--- src/rtl/alu_issue_stage.sv ---
// ID/EX issue stage: decodes RV32I ALU instructions into opcode/operands behind a 2-entry skid buffer.
// Optional perf counters (perf_issued, perf_stall) are enabled with `define ALU_ISSUE_PERF_EN.
module alu_issue_stage #(
    parameter int XLEN = 32,
    parameter int OPW  = 4
) (
    input  logic            clk,
    input  logic            rst_n,
    input  logic            in_valid,
    output logic            in_ready,
    input  logic [XLEN-1:0] in_instr,
    input  logic [XLEN-1:0] in_pc,
    input  logic [XLEN-1:0] in_rs1_data,
    input  logic [XLEN-1:0] in_rs2_data,
    input  logic            flush,
    output logic            ex_valid,
    input  logic            ex_ready,
    output logic [XLEN-1:0] ex_a,
    output logic [XLEN-1:0] ex_b,
    output logic [OPW-1:0]  ex_op,
    output logic [4:0]      ex_rd,
    output logic            ex_we,
    output logic            illegal
`ifdef ALU_ISSUE_PERF_EN
    ,
    output logic [31:0]     perf_issued,
    output logic [31:0]     perf_stall
`endif
);

    localparam logic [OPW-1:0] OP_ADD  = OPW'(0);
    localparam logic [OPW-1:0] OP_SUB  = OPW'(1);
    localparam logic [OPW-1:0] OP_AND  = OPW'(2);
    localparam logic [OPW-1:0] OP_OR   = OPW'(3);
    localparam logic [OPW-1:0] OP_XOR  = OPW'(4);
    localparam logic [OPW-1:0] OP_SLL  = OPW'(5);
    localparam logic [OPW-1:0] OP_SRL  = OPW'(6);
    localparam logic [OPW-1:0] OP_SRA  = OPW'(7);
    localparam logic [OPW-1:0] OP_SLT  = OPW'(8);
    localparam logic [OPW-1:0] OP_SLTU = OPW'(9);

    localparam logic [6:0] OPC_OP    = 7'b0110011;
    localparam logic [6:0] OPC_OPIMM = 7'b0010011;
    localparam logic [6:0] OPC_LUI   = 7'b0110111;
    localparam logic [6:0] OPC_AUIPC = 7'b0010111;

    typedef struct packed {
        logic [XLEN-1:0] a;
        logic [XLEN-1:0] b;
        logic [OPW-1:0]  op;
        logic [4:0]      rd;
        logic            we;
    } bundle_t;

    typedef enum logic [1:0] {
        EMPTY = 2'd0,
        ONE   = 2'd1,
        TWO   = 2'd2
    } state_t;

    state_t  state_q, state_d;
    bundle_t out_q, out_d;
    bundle_t skid_q, skid_d;
    logic    illegal_q, illegal_d;

    bundle_t dec;
    logic    dec_legal;
    logic    accept;
    logic    fire;
    logic    push;

    // alt selects SUB over ADD and SRA over SRL
    function automatic logic [OPW-1:0] op_from_f3(input logic [2:0] f3, input logic alt);
        logic [OPW-1:0] op;
        op = OP_ADD;
        case (f3)
            3'b000:  op = alt ? OP_SUB : OP_ADD;
            3'b001:  op = OP_SLL;
            3'b010:  op = OP_SLT;
            3'b011:  op = OP_SLTU;
            3'b100:  op = OP_XOR;
            3'b101:  op = alt ? OP_SRA : OP_SRL;
            3'b110:  op = OP_OR;
            default: op = OP_AND;
        endcase
        return op;
    endfunction

    always_comb begin
        logic [6:0] opcode;
        logic [2:0] f3;
        logic [6:0] f7;
        logic       is_shift;
        opcode    = in_instr[6:0];
        f3        = in_instr[14:12];
        f7        = in_instr[31:25];
        is_shift  = (f3 == 3'b001) || (f3 == 3'b101);
        dec       = '0;
        dec_legal = 1'b0;
        dec.rd    = in_instr[11:7];
        dec.we    = (in_instr[11:7] != 5'd0);
        case (opcode)
            OPC_OP: begin
                dec.a     = in_rs1_data;
                dec.b     = in_rs2_data;
                dec.op    = op_from_f3(f3, f7 == 7'h20);
                dec_legal = (f7 == 7'h00) ||
                            ((f7 == 7'h20) && ((f3 == 3'b000) || (f3 == 3'b101)));
            end
            OPC_OPIMM: begin
                dec.a     = in_rs1_data;
                dec.b     = is_shift ? {{(XLEN-5){1'b0}}, in_instr[24:20]}
                                     : {{(XLEN-12){in_instr[31]}}, in_instr[31:20]};
                dec.op    = op_from_f3(f3, (f3 == 3'b101) && (f7 == 7'h20));
                if (f3 == 3'b001)
                    dec_legal = (f7 == 7'h00);
                else if (f3 == 3'b101)
                    dec_legal = (f7 == 7'h00) || (f7 == 7'h20);
                else
                    dec_legal = 1'b1;
            end
            OPC_LUI: begin
                dec.b     = {in_instr[31:12], 12'b0};
                dec.op    = OP_ADD;
                dec_legal = 1'b1;
            end
            OPC_AUIPC: begin
                dec.a     = in_pc;
                dec.b     = {in_instr[31:12], 12'b0};
                dec.op    = OP_ADD;
                dec_legal = 1'b1;
            end
            default: dec_legal = 1'b0;
        endcase
    end

    assign ex_valid = (state_q != EMPTY);
    assign in_ready = (state_q != TWO);
    assign accept   = in_valid && in_ready;
    assign fire     = ex_valid && ex_ready;
    assign push     = accept && dec_legal;

    // Flush wins over everything; a bundle firing this cycle still leaves normally.
    always_comb begin
        state_d   = state_q;
        out_d     = out_q;
        skid_d    = skid_q;
        illegal_d = 1'b0;
        if (flush) begin
            state_d = EMPTY;
        end else begin
            illegal_d = accept && !dec_legal;
            case (state_q)
                EMPTY: begin
                    if (push) begin
                        out_d   = dec;
                        state_d = ONE;
                    end
                end
                ONE: begin
                    if (fire && push) begin
                        out_d = dec;
                    end else if (fire) begin
                        state_d = EMPTY;
                    end else if (push) begin
                        skid_d  = dec;
                        state_d = TWO;
                    end
                end
                TWO: begin
                    if (fire) begin
                        out_d   = skid_q;
                        state_d = ONE;
                    end
                end
                default: state_d = EMPTY;
            endcase
        end
    end

    always_ff @(posedge clk or negedge rst_n) begin
        if (!rst_n) begin
            state_q   <= EMPTY;
            out_q     <= '0;
            skid_q    <= '0;
            illegal_q <= 1'b0;
        end else begin
            state_q   <= state_d;
            out_q     <= out_d;
            skid_q    <= skid_d;
            illegal_q <= illegal_d;
        end
    end

    assign ex_a    = out_q.a;
    assign ex_b    = out_q.b;
    assign ex_op   = out_q.op;
    assign ex_rd   = out_q.rd;
    assign ex_we   = out_q.we;
    assign illegal = illegal_q;

`ifdef ALU_ISSUE_PERF_EN
    logic [31:0] perf_issued_q, perf_issued_d;
    logic [31:0] perf_stall_q, perf_stall_d;

    // Counters ignore flush and wrap naturally.
    always_comb begin
        perf_issued_d = perf_issued_q + {31'b0, fire};
        perf_stall_d  = perf_stall_q + {31'b0, (ex_valid && !ex_ready)};
    end

    always_ff @(posedge clk or negedge rst_n) begin
        if (!rst_n) begin
            perf_issued_q <= '0;
            perf_stall_q  <= '0;
        end else begin
            perf_issued_q <= perf_issued_d;
            perf_stall_q  <= perf_stall_d;
        end
    end

    assign perf_issued = perf_issued_q;
    assign perf_stall  = perf_stall_q;
`endif

endmodule

--- config.mk ---
export PLATFORM = ihp-sg13g2
export DESIGN_NAME = alu_issue_stage
export DESIGN_NICKNAME = d
export VERILOG_FILES = /design/src/rtl/alu_issue_stage.sv
export SDC_FILE = /design/constraint.sdc
export NUM_CORES = 1
export LEC_CHECK = 0
export BUFFER_PORTS_ARGS = -buffer_cell sg13g2_buf_4
export CORE_MARGIN = 30
export CORE_UTILIZATION = 55
export CTS_BUF_LIST = sg13g2_buf_16
export CTS_CLUSTER_DIAMETER = 150
export DETAILED_ROUTE_END_ITERATION = 7
export PLACE_DENSITY_LB_ADDON = 0.05
export SLEW_MARGIN = 15
export SYNTH_ARGS = -nofsm -noshare
export SYNTH_HDL_FRONTEND = slang
export SYNTH_SLANG_ARGS = --single-unit
--- constraint.sdc ---
create_clock -name clk -period 2.78 [get_ports clk]
set_clock_uncertainty 0.15 [all_clocks]
set_input_delay 0.417 -clock clk [delete_from_list [all_inputs] [get_ports clk]]
set_output_delay 0.417 -clock clk [all_outputs]
set_load 0.01 [all_outputs]
==> results of run 1 <==
[final cells by class]
cell class	count	area [µm²]
Fill cell	912	5360
Clock inverter	9	49.0
Clock buffer	49	2220
Timing Repair Buffer	319	3880
Inverter	25	136
Sequential cell	151	7400
Multi-Input combinational cell	507	5350
[Yosys cell counts (3+ instances only)]
| master | number | area share |
|---|---|---|
| nand3_1 | 5 | 0.0033 |
| nand2_1 | 144 | 0.076 |
| buf_16 | 7 | 0.023 |
| buf_1 | 25 | 0.013 |
| mux2_2 | 4 | 0.0058 |
| inv_1 | 25 | 0.0099 |
| nand3b_1 | 3 | 0.0028 |
| o21ai_1 | 141 | 0.093 |
| a22oi_1 | 57 | 0.045 |
| or2_1 | 4 | 0.0026 |
| nor2_1 | 3 | 0.0016 |
| nand2b_1 | 11 | 0.0073 |
| nor2b_1 | 5 | 0.0033 |
| buf_2 | 19 | 0.013 |
| dfrbpq_1 | 151 | 0.54 |
| mux2_1 | 87 | 0.11 |
| buf_4 | 11 | 0.012 |
| a21oi_1 | 25 | 0.017 |
[stage by stage]
stage / power, mW / cells
floorplan: 3.07 / 746
global placement: 3.24 / 1002
detailed placement: 3.25 / 1002
CTS: 6.70 / 1060
global route: 6.82 / 1060
finish: 6.68 / 1060
[worst min-delay path, stage by stage, from the launching register on]
cell and delay (ns):
dfrbpq_1 0.17, nand2_1 0.04, o21ai_1 0.04
[per-layer routing]
layer   wire (µm)  vias to the layer above
Metal1          -                     3347
Metal2      18000                     3112
Metal3      14900                      164
Metal4       1410                        2
Metal5         23                        -
[worst paths after layout]
path | start | end | slack, ns | cells past startpoint
worst max-delay path | in_instr[14] | ex_b[4] | 0.71 | 10
worst min-delay path | skid_q[59] | skid_q[59] | 0.13 | 2
worst max register to register | state_q[1] | ex_a[10] | 0.84 | 9
worst min register to register | skid_q[59] | skid_q[59] | 0.13 | 2
max in group asynchronous | rst_n | ex_b[7] | 1.55 | 4
min in group asynchronous | rst_n | ex_a[10] | 0.19 | 1
[sequential cells by signal (all words and copies together) (netlist names)]
| register | cells |
|---|---|
| ex_a | 32 |
| ex_b | 32 |
| ex_op | 4 |
| ex_rd | 5 |
| ex_we | 1 |
| illegal | 1 |
| skid_q | 74 |
| state_q | 2 |
[cells by family after synthesis]
family	synth area share
muxes	0.121
xor gates and xnor gates	0.00211
buffers and inverters	0.0721
and+or+nand+nor	0.112
DFF	0.539
AOI/OAI and AO/OA	0.155
[power by group through the flow]
stage / Combinational (mW) / Clock, mW / Sequential [mW]
floorplan: 0.0644 / 0 / 3.00
global placement: 0.245 / 0 / 3.00
detailed placement: 0.250 / 0 / 3.00
CTS: 0.252 / 3.47 / 2.98
global route: 0.269 / 3.58 / 2.98
finish: 0.251 / 3.45 / 2.98
==> reports/results.tsv, run 1 <==
metric	value	unit
min_period	2.07	ns
fin_util	0.780	
post-route-period-util	0.743	
ys_seq_area_frac	0.539	
vdd_ir_drop_max	7.69	mV
die_area	47500	µm²
syn_area	13700	µm²
path_cells	buf_4 -> buf_1 -> xnor2_1 -> a21oi_1 -> nor3_2 -> nand2_2 -> o21ai_1 -> buf_2 -> buf_1 -> mux2_1	
final_max_slew_viol_count	0	
wl_per_cell	32.4	µm
gr-max-usage-layer	Metal2	
grt_pass1_wl	50900	µm
crit_top_cell	buf_1	
end_kind	flop	
cpPeakStageDelay	0.29	ns
cp_max_fo	8	
drv_cap	0	
portBuffers	209	
setup_viol	0	
swShare	0.150	
tap_cells	0	
cts_max_level	5	
path_clk_slew	0.02	ns
power_frac_comb	0.038	
wl	34300	µm
pwr-share-clk	0.517	
yosysWarnings	1	
power_switching	1.01	mW
vias	6625	
critPathTopFamily	buffers and inverters	
ant_nets	0	
die_h	218	µm
intPower	5.68	mW
grt_start_max_net_pins	17	
cts_buffers	49	
p_leak	532	nW
ys_seq_elements	151	
cp_num_buf_inv	4	
synthesis.nets	879	
yosysUniqueCellTypes	30	
io_pins	210	
tns	0	ns
hold_violations	0	
outcome	finished, violations left	
required	2.80	ns
place_area	16800	µm²
num_antenna_cells	0	
worst_slew_pin_slew	0.480	ns
post_cts_resized	0	
use_metal3	0.147	
critPathKind	in -> reg	
postCtsSetupBuffers	0	
final_common_cell	buf_4	
vias_per_cell	6.25	
power_density	351	nW/µm²
use_metal2	0.234	
nets	1186	
fin_ws	0.714	ns
rsz0062_at_grt	no	
grtUsagemetal4	0.00572	
synth_flop_cell	dfrbpq_1	
pre_cts_ws	0.425	ns
core_area	24400	µm²
hp-class	reg -> reg	
cts-root-buf	buf_16	
start_util	0.563	
tritoncts	built	
startpoint_type	primary input	
timing.hold.ws	0.131	ns
critPathArrivalTime	2.08	ns
areaGrowthSynthToFinish	38.6	%
drive_gt1_frac	0.264	
drv_fanout	1	
pwr-share-seq	0.446	
final_cell_mix	buf_4, dfrbpq_1, nand2_1	
max_freq	484	MHz
avgSynthCellArea	18.4	µm²
grt_pass1_vias	6893	
gp_congestion	0.571	
drtIter0Drc	382	
fp.dieW	218	µm
grt_use_total	0.0944	
clock_path_buffers	3	
clk_latency	0.29	ns
violations	max-fanout violations	
rows	41	
slew_headroom	0.809	
antenna_found_initial	0	
slowest_stage	o21ai_1	
fin_area	19000	µm²
dpl.hpwl	27700	µm
cts_sinks	151	
syn_inst	746	
drt_pass1_iterations	4	
drc	0	
gr-total-overflow	0	
cts_hold_buf	0	
No activity file was read; power rests on OpenSTA's default activity.
==> run 2, diff against run 1 <==
--- a/config.mk
+++ b/config.mk
@@ -7,7 +7,7 @@
 export LEC_CHECK = 0
 export BUFFER_PORTS_ARGS = -buffer_cell sg13g2_buf_4
 export CORE_MARGIN = 30
-export CORE_UTILIZATION = 55
+export CORE_UTILIZATION = 49
 export CTS_BUF_LIST = sg13g2_buf_16
 export CTS_CLUSTER_DIAMETER = 150
 export DETAILED_ROUTE_END_ITERATION = 7
==> constraint.sdc (replaced) <==
create_clock -name clk -period 1.8 [get_ports clk]
set_clock_uncertainty 0.15 [all_clocks]
set_input_delay 0.27 -clock clk [delete_from_list [all_inputs] [get_ports clk]]
set_output_delay 0.27 -clock clk [all_outputs]
set_load 0.01 [all_outputs]
==> run 2 against run 1 <==
  * The flow still finishes with violations (max-fanout violations)
  * Clock-buffer cell count is the same
  * First-iteration DRC count decreased by 22%
  * Hold slack got worse by 0.095 ns
==> reports/results.tsv, run 2 (synthesis gave the netlist of run 1 again) <==
metric	value	unit	change
min_period	1.64	ns	
tritoncts	built		
postCtsSetupBuffers	0		unchanged
wl	34400	µm	+0.20%
nets	1216		+2.5%
clk_latency	0.29	ns	about the same
portBuffers	209		unchanged
cts_sinks	151		unchanged
gp_congestion	0.587		+2.8%
power_density	531	nW/µm²	+51%
grt_pass1_wl	50100	µm	-1.5%
slowest_stage	buf_1		
path_cells	nor2b_1 -> buf_1 -> inv_2 -> buf_4		
core_area	27800	µm²	+14%
drc	0		unchanged
cp_num_buf_inv	3		-1
outcome	finished, violations left		
clock_path_buffers	3		unchanged
wl_per_cell	31.6	µm	-2.6%
critPathArrivalTime	1.22	ns	-0.86 ns
worst_slew_pin_slew	0.240	ns	-0.240 ns
die_area	51700	µm²	+8.8%
instances_no_fill	1090		+2.8%
hp-class	in -> reg		
place_inst	1027		+2.5%
rsz0062_at_grt	no		
gr-total-overflow	0		unchanged
cts-root-buf	buf_16		
p_leak	707	nW	+33%
wl_metal2	18500	µm	+2.5%
tns	0	ns	unchanged
drtIter0Drc	297		-22%
critPathKind	reg -> out		
largest_reg_flops	74		unchanged
io_pins	210		unchanged
metal3_length	15300	µm	+2.4%
grt_start_max_net_pins	17		unchanged
post-route-period-util	0.910		
fin_util	0.702		-0.0781
hold_violations	0		unchanged
wl_metal4	689	µm	-51%
drv_cap	0		unchanged
required	1.38	ns	-1.42 ns
ant_nets	0		unchanged
drive_gt1_frac	0.279		+0.0147
final_max_slew_viol_count	0		unchanged
place_area	17200	µm²	+2.3%
violations	max-fanout violations		
fp.dieW	227	µm	+4.3%
max_freq	611	MHz	
grt_pass1_vias	6897		+0.058%
cts_buffers	49		unchanged
path_clk_slew	0.02	ns	about the same
cts_max_level	5		unchanged
areaGrowthSynthToFinish	42.0	%	
fin_area	19500	µm²	+2.5%
start_util	0.495		-0.0685
drv_fanout	1		unchanged
largest_register	skid_q		
vias_per_cell	6.04		-3.3%
setup_viol	0		unchanged
critPathTopFamily	buffers and inverters		
tap_cells	0		unchanged
final_common_cell	buf_4		
vias	6588		-0.56%
vdd_ir_drop_max	8.27	mV	+7.6%
final_cell_mix	buf_4, dfrbpq_1, nand2_1		
cpPeakStageDelay	0.24	ns	-0.05 ns
grt_use_total	0.0867		-0.00771
end_kind	output port		
rows	44		+7.3%
antenna_found_initial	0		unchanged
ff2ff_setup_slack	0.18	ns	-0.66 ns
startpoint_type	flop		
cp_max_fo	8		unchanged
num_antenna_cells	0		unchanged
slew_headroom	0.904		+0.0957
die_h	227	µm	+4.3%
drt_pass1_iterations	4		unchanged
dpl.hpwl	27900	µm	+0.96%
-- run 2: changes by cell type in the layout (fill, tap and decap cells not counted), sizes merged --
cell / before / now
dlygate4sd3: 0 / 5
buf: 368 / 393
-- run 2: per-stage QoR --
step | hold WS [ns] | setup slack (ns) | total power, mW
after floorplan | 0.113 | 0.235 | 4.74
after global placement | 0.121 | -0.0106 | 5.02
after detailed placement | 0.126 | -0.0330 | 5.03
after CTS | 0.0172 | 0.0541 | 10.4
after global routing | 0.00139 | 0.0228 | 10.6
final | 0.0369 | 0.163 | 10.4
-- run 2: area by class of cell --
cell class,instances,area [µm²]
Multi-Input combinational cell,507,5350
Timing Repair Buffer,349,4350
Sequential cell,151,7400
Inverter,25,138
Clock inverter,9,49.0
Clock buffer,49,2220
Fill cell,1230,8270
-- run 2: layer usage --
metal / part of all wire / global-route usage / vias up
Metal1: - / - / 3415
Metal2: 0.54 / 0.213 / 3071
Metal3: 0.44 / 0.139 / 102
Metal4: 0.020 / 0.00187 / 0
Metal5: 0 / 0 / -
-- run 2: what timing repair did --
item	4_1_cts	5_1_grt
setup endpoints to repair	0	1
hold buffers	1	4
hold endpoints to repair	1	4
resized for setup	0	1
-- run 2: final timing paths --
| check | start | end | cells after the start |
|---|---|---|---|
| worst max-delay path | state_q[1] | in_ready | 4 |
| worst min-delay path | in_instr[9] | skid_q[3] | 2 |
| worst max register to register | state_q[1] | ex_a[11] | 7 |
| worst min register to register | skid_q[30] | skid_q[30] | 2 |
| max in group asynchronous | rst_n | ex_b[5] | 3 |
| min in group asynchronous | rst_n | ex_b[27] | 2 |
-- run 2: power by group --
group	total (mW)	internal, mW	switching [mW]
sequential	4.60	4.59	0.0117
clock	5.35	3.95	1.40
combinational	0.403	0.238	0.165
==> run 3, diff against run 2 <==
--- a/config.mk
+++ b/config.mk
@@ -7,7 +7,7 @@
 export LEC_CHECK = 0
 export BUFFER_PORTS_ARGS = -buffer_cell sg13g2_buf_4
 export CORE_MARGIN = 30
-export CORE_UTILIZATION = 49
+export CORE_UTILIZATION = 54
 export CTS_BUF_LIST = sg13g2_buf_16
 export CTS_CLUSTER_DIAMETER = 150
 export DETAILED_ROUTE_END_ITERATION = 7
==> constraint.sdc (replaced) <==
create_clock -name clk -period 1.6 [get_ports clk]
set_clock_uncertainty 0.15 [all_clocks]
set_input_delay 0.24 -clock clk [delete_from_list [all_inputs] [get_ports clk]]
set_output_delay 0.24 -clock clk [all_outputs]
set_load 0.01 [all_outputs]
==> run 3 against run 2 <==
  * The run still ends with max-fanout violations unresolved
  * Register-to-register slack lost 0.05 ns
  * Core utilization is 10 points higher
  * Combinational power grew 17%
  * Clock-buffer cell count unchanged
  * Clock power grew 12%
  * Non-clock buffer count up 58
  * Sequential share of layout area down 1.5 points
  * Routed wire length is 3.5% higher
  * Flip-flop and latch count unchanged
  * Die area down 6.9%
  * Total power is 13% higher
==> reports/results.tsv, run 3 (synthesis gave the netlist of run 1 again) <==
metric	value	unit	change
power_density	575	nW/µm²	+8.3%
postCtsSetupBuffers	0		unchanged
max_freq	653	MHz	
instances_no_fill	1148		+5.3%
start_util	0.545		+0.0502
post-route-period-util	0.958		
crit_top_cell	buf_8		
antenna_found_initial	0		unchanged
wl	35600	µm	+3.5%
power	11.7	mW	+13%
drv_cap	0		unchanged
portBuffers	209		unchanged
fin_ws	0.0676	ns	-0.0949 ns
largest_register	skid_q		
fin_area	20300	µm²	+4.0%
outcome	finished, violations left		
critPathArrivalTime	1.54	ns	+0.32 ns
drv_fanout	1		unchanged
fp.dieW	220	µm	-3.5%
ant_nets	0		unchanged
drc	0		unchanged
rsz0062_at_grt	no		
place_inst	1083		+5.5%
fillers	909		-26%
io_pins	210		unchanged
die_area	48200	µm²	-6.9%
hold_violations	0		unchanged
die_h	220	µm	-3.5%
min_period	1.53	ns	
timing.hold.ws	0.0626	ns	+0.0257 ns
slowest_stage	dlygate4sd3_1		
clk_latency	0.28	ns	about the same
core_area	25200	µm²	-9.2%
vias_per_cell	6.02		-0.40%
cpPeakStageDelay	0.38	ns	+0.14 ns
seq_area	7400	µm²	unchanged
vdd_ir_drop_max	11.8	mV	+42%
drtIter0Drc	408		+37%
rows	42		-4.5%
final_common_cell	buf_4		
largest_reg_flops	74		unchanged
end_kind	flop		
tritoncts	built		
violations	max-fanout violations		
cts_max_level	5		unchanged
path_cells	dlygate4sd3_1 -> buf_4 -> or2_1 -> nand2b_1 -> o21ai_1 -> buf_1 -> buf_8 -> buf_8 -> mux2_1		
areaGrowthSynthToFinish	47.7	%	
setup_viol	0		unchanged
reg2reg_depth	8		+1
p_leak	530	nW	-25%
dpl.hpwl	28700	µm	+2.9%
cts-root-buf	buf_16		
pre_cts_ws	-0.113	ns	-0.0803 ns
tns	0	ns	unchanged
critPathKind	in -> reg		
cts_buffers	49		unchanged
path_clk_slew	0.02	ns	about the same
clock_path_buffers	3		unchanged
worst_slew_pin_slew	0.238	ns	-0.00170 ns
grt_use_total	0.0975		+0.0108
gp_congestion	0.580		-1.2%
multi_input_area	5350	µm²	unchanged
slew_headroom	0.905		about the same
wl_per_cell	31.0	µm	-1.7%
hp-class	in -> reg		
final_max_slew_viol_count	0		unchanged
grt_pass1_wl	53300	µm	+6.5%
fin_util	0.804		+0.102
vias	6911		+4.9%
num_antenna_cells	0		unchanged
hold_depth	3		+1
place_area	17900	µm²	+4.3%
required	1.61	ns	+0.23 ns
grt_pass1_vias	7214		+4.6%
cts_sinks	151		unchanged
final_cell_mix	buf_4, dfrbpq_1, nand2_1		
tap_cells	0		unchanged
grt_start_max_net_pins	17		unchanged
cp_max_fo	8		unchanged
gr-total-overflow	0		unchanged
startpoint_type	primary input		
drive_gt1_frac	0.287		+0.00856
nets	1274		+4.8%
drt_pass1_iterations	5		+1
run 3: cell count changes in the layout (fill, tap and decap cells not counted), sizes merged:
cell and change:
dlygate4sd3 +2, buf +56
run 3: metal layers:
layer / vias up / track usage / wire length [µm]
Metal3: 171 / 0.146 / 14700
Metal5: - / 0 / 0
Metal1: 3525 / - / -
Metal2: 3215 / 0.250 / 19800
Metal4: 0 / 0.00516 / 1120
run 3: timing repair:
action | in CTS | in global routing
hold endpoints to repair | 8 | 0
setup endpoints to repair | 1 | 2
hold buffers | 7 | 0
resized for setup | 1 | 1
run 3: worst paths after layout:
path / start / slack, ns / endpoint
min reg2reg: skid_q[45] / 0.13 / skid_q[45]
min: in_pc[17] / 0.06 / skid_q[59]
max: flush / 0.07 / ex_b[16]
max in group asynchronous: rst_n / 0.78 / ex_a[26]
min in group asynchronous: rst_n / 0.16 / skid_q[57]
max reg2reg: state_q[1] / 0.13 / ex_a[15]
run 3: worst max-delay path, delay by kind of cell:
kind | cells | cell delay (ns)
AND/OR/NAND/NOR | 2 | 0.21
multiplexers | 1 | 0.16
buffers and inverters | 5 | 0.82
AO/OA/AOI/OAI | 1 | 0.12
run 3: area by class of cell:
cell class | instances | area share
flip-flops and latches | 151 | 0.365
multi-input cells | 507 | 0.264
repair buffers | 407 | 0.253
clock buffers | 49 | 0.110
inverters | 25 | 0.00680
clock inverters | 9 | 0.00241
run 3: report_power, final:
group / total [mW] / switching (mW) / internal [mW]
logic: 0.472 / 0.194 / 0.278
registers: 5.18 / 0.0133 / 5.16
clock network: 6.01 / 1.57 / 4.45
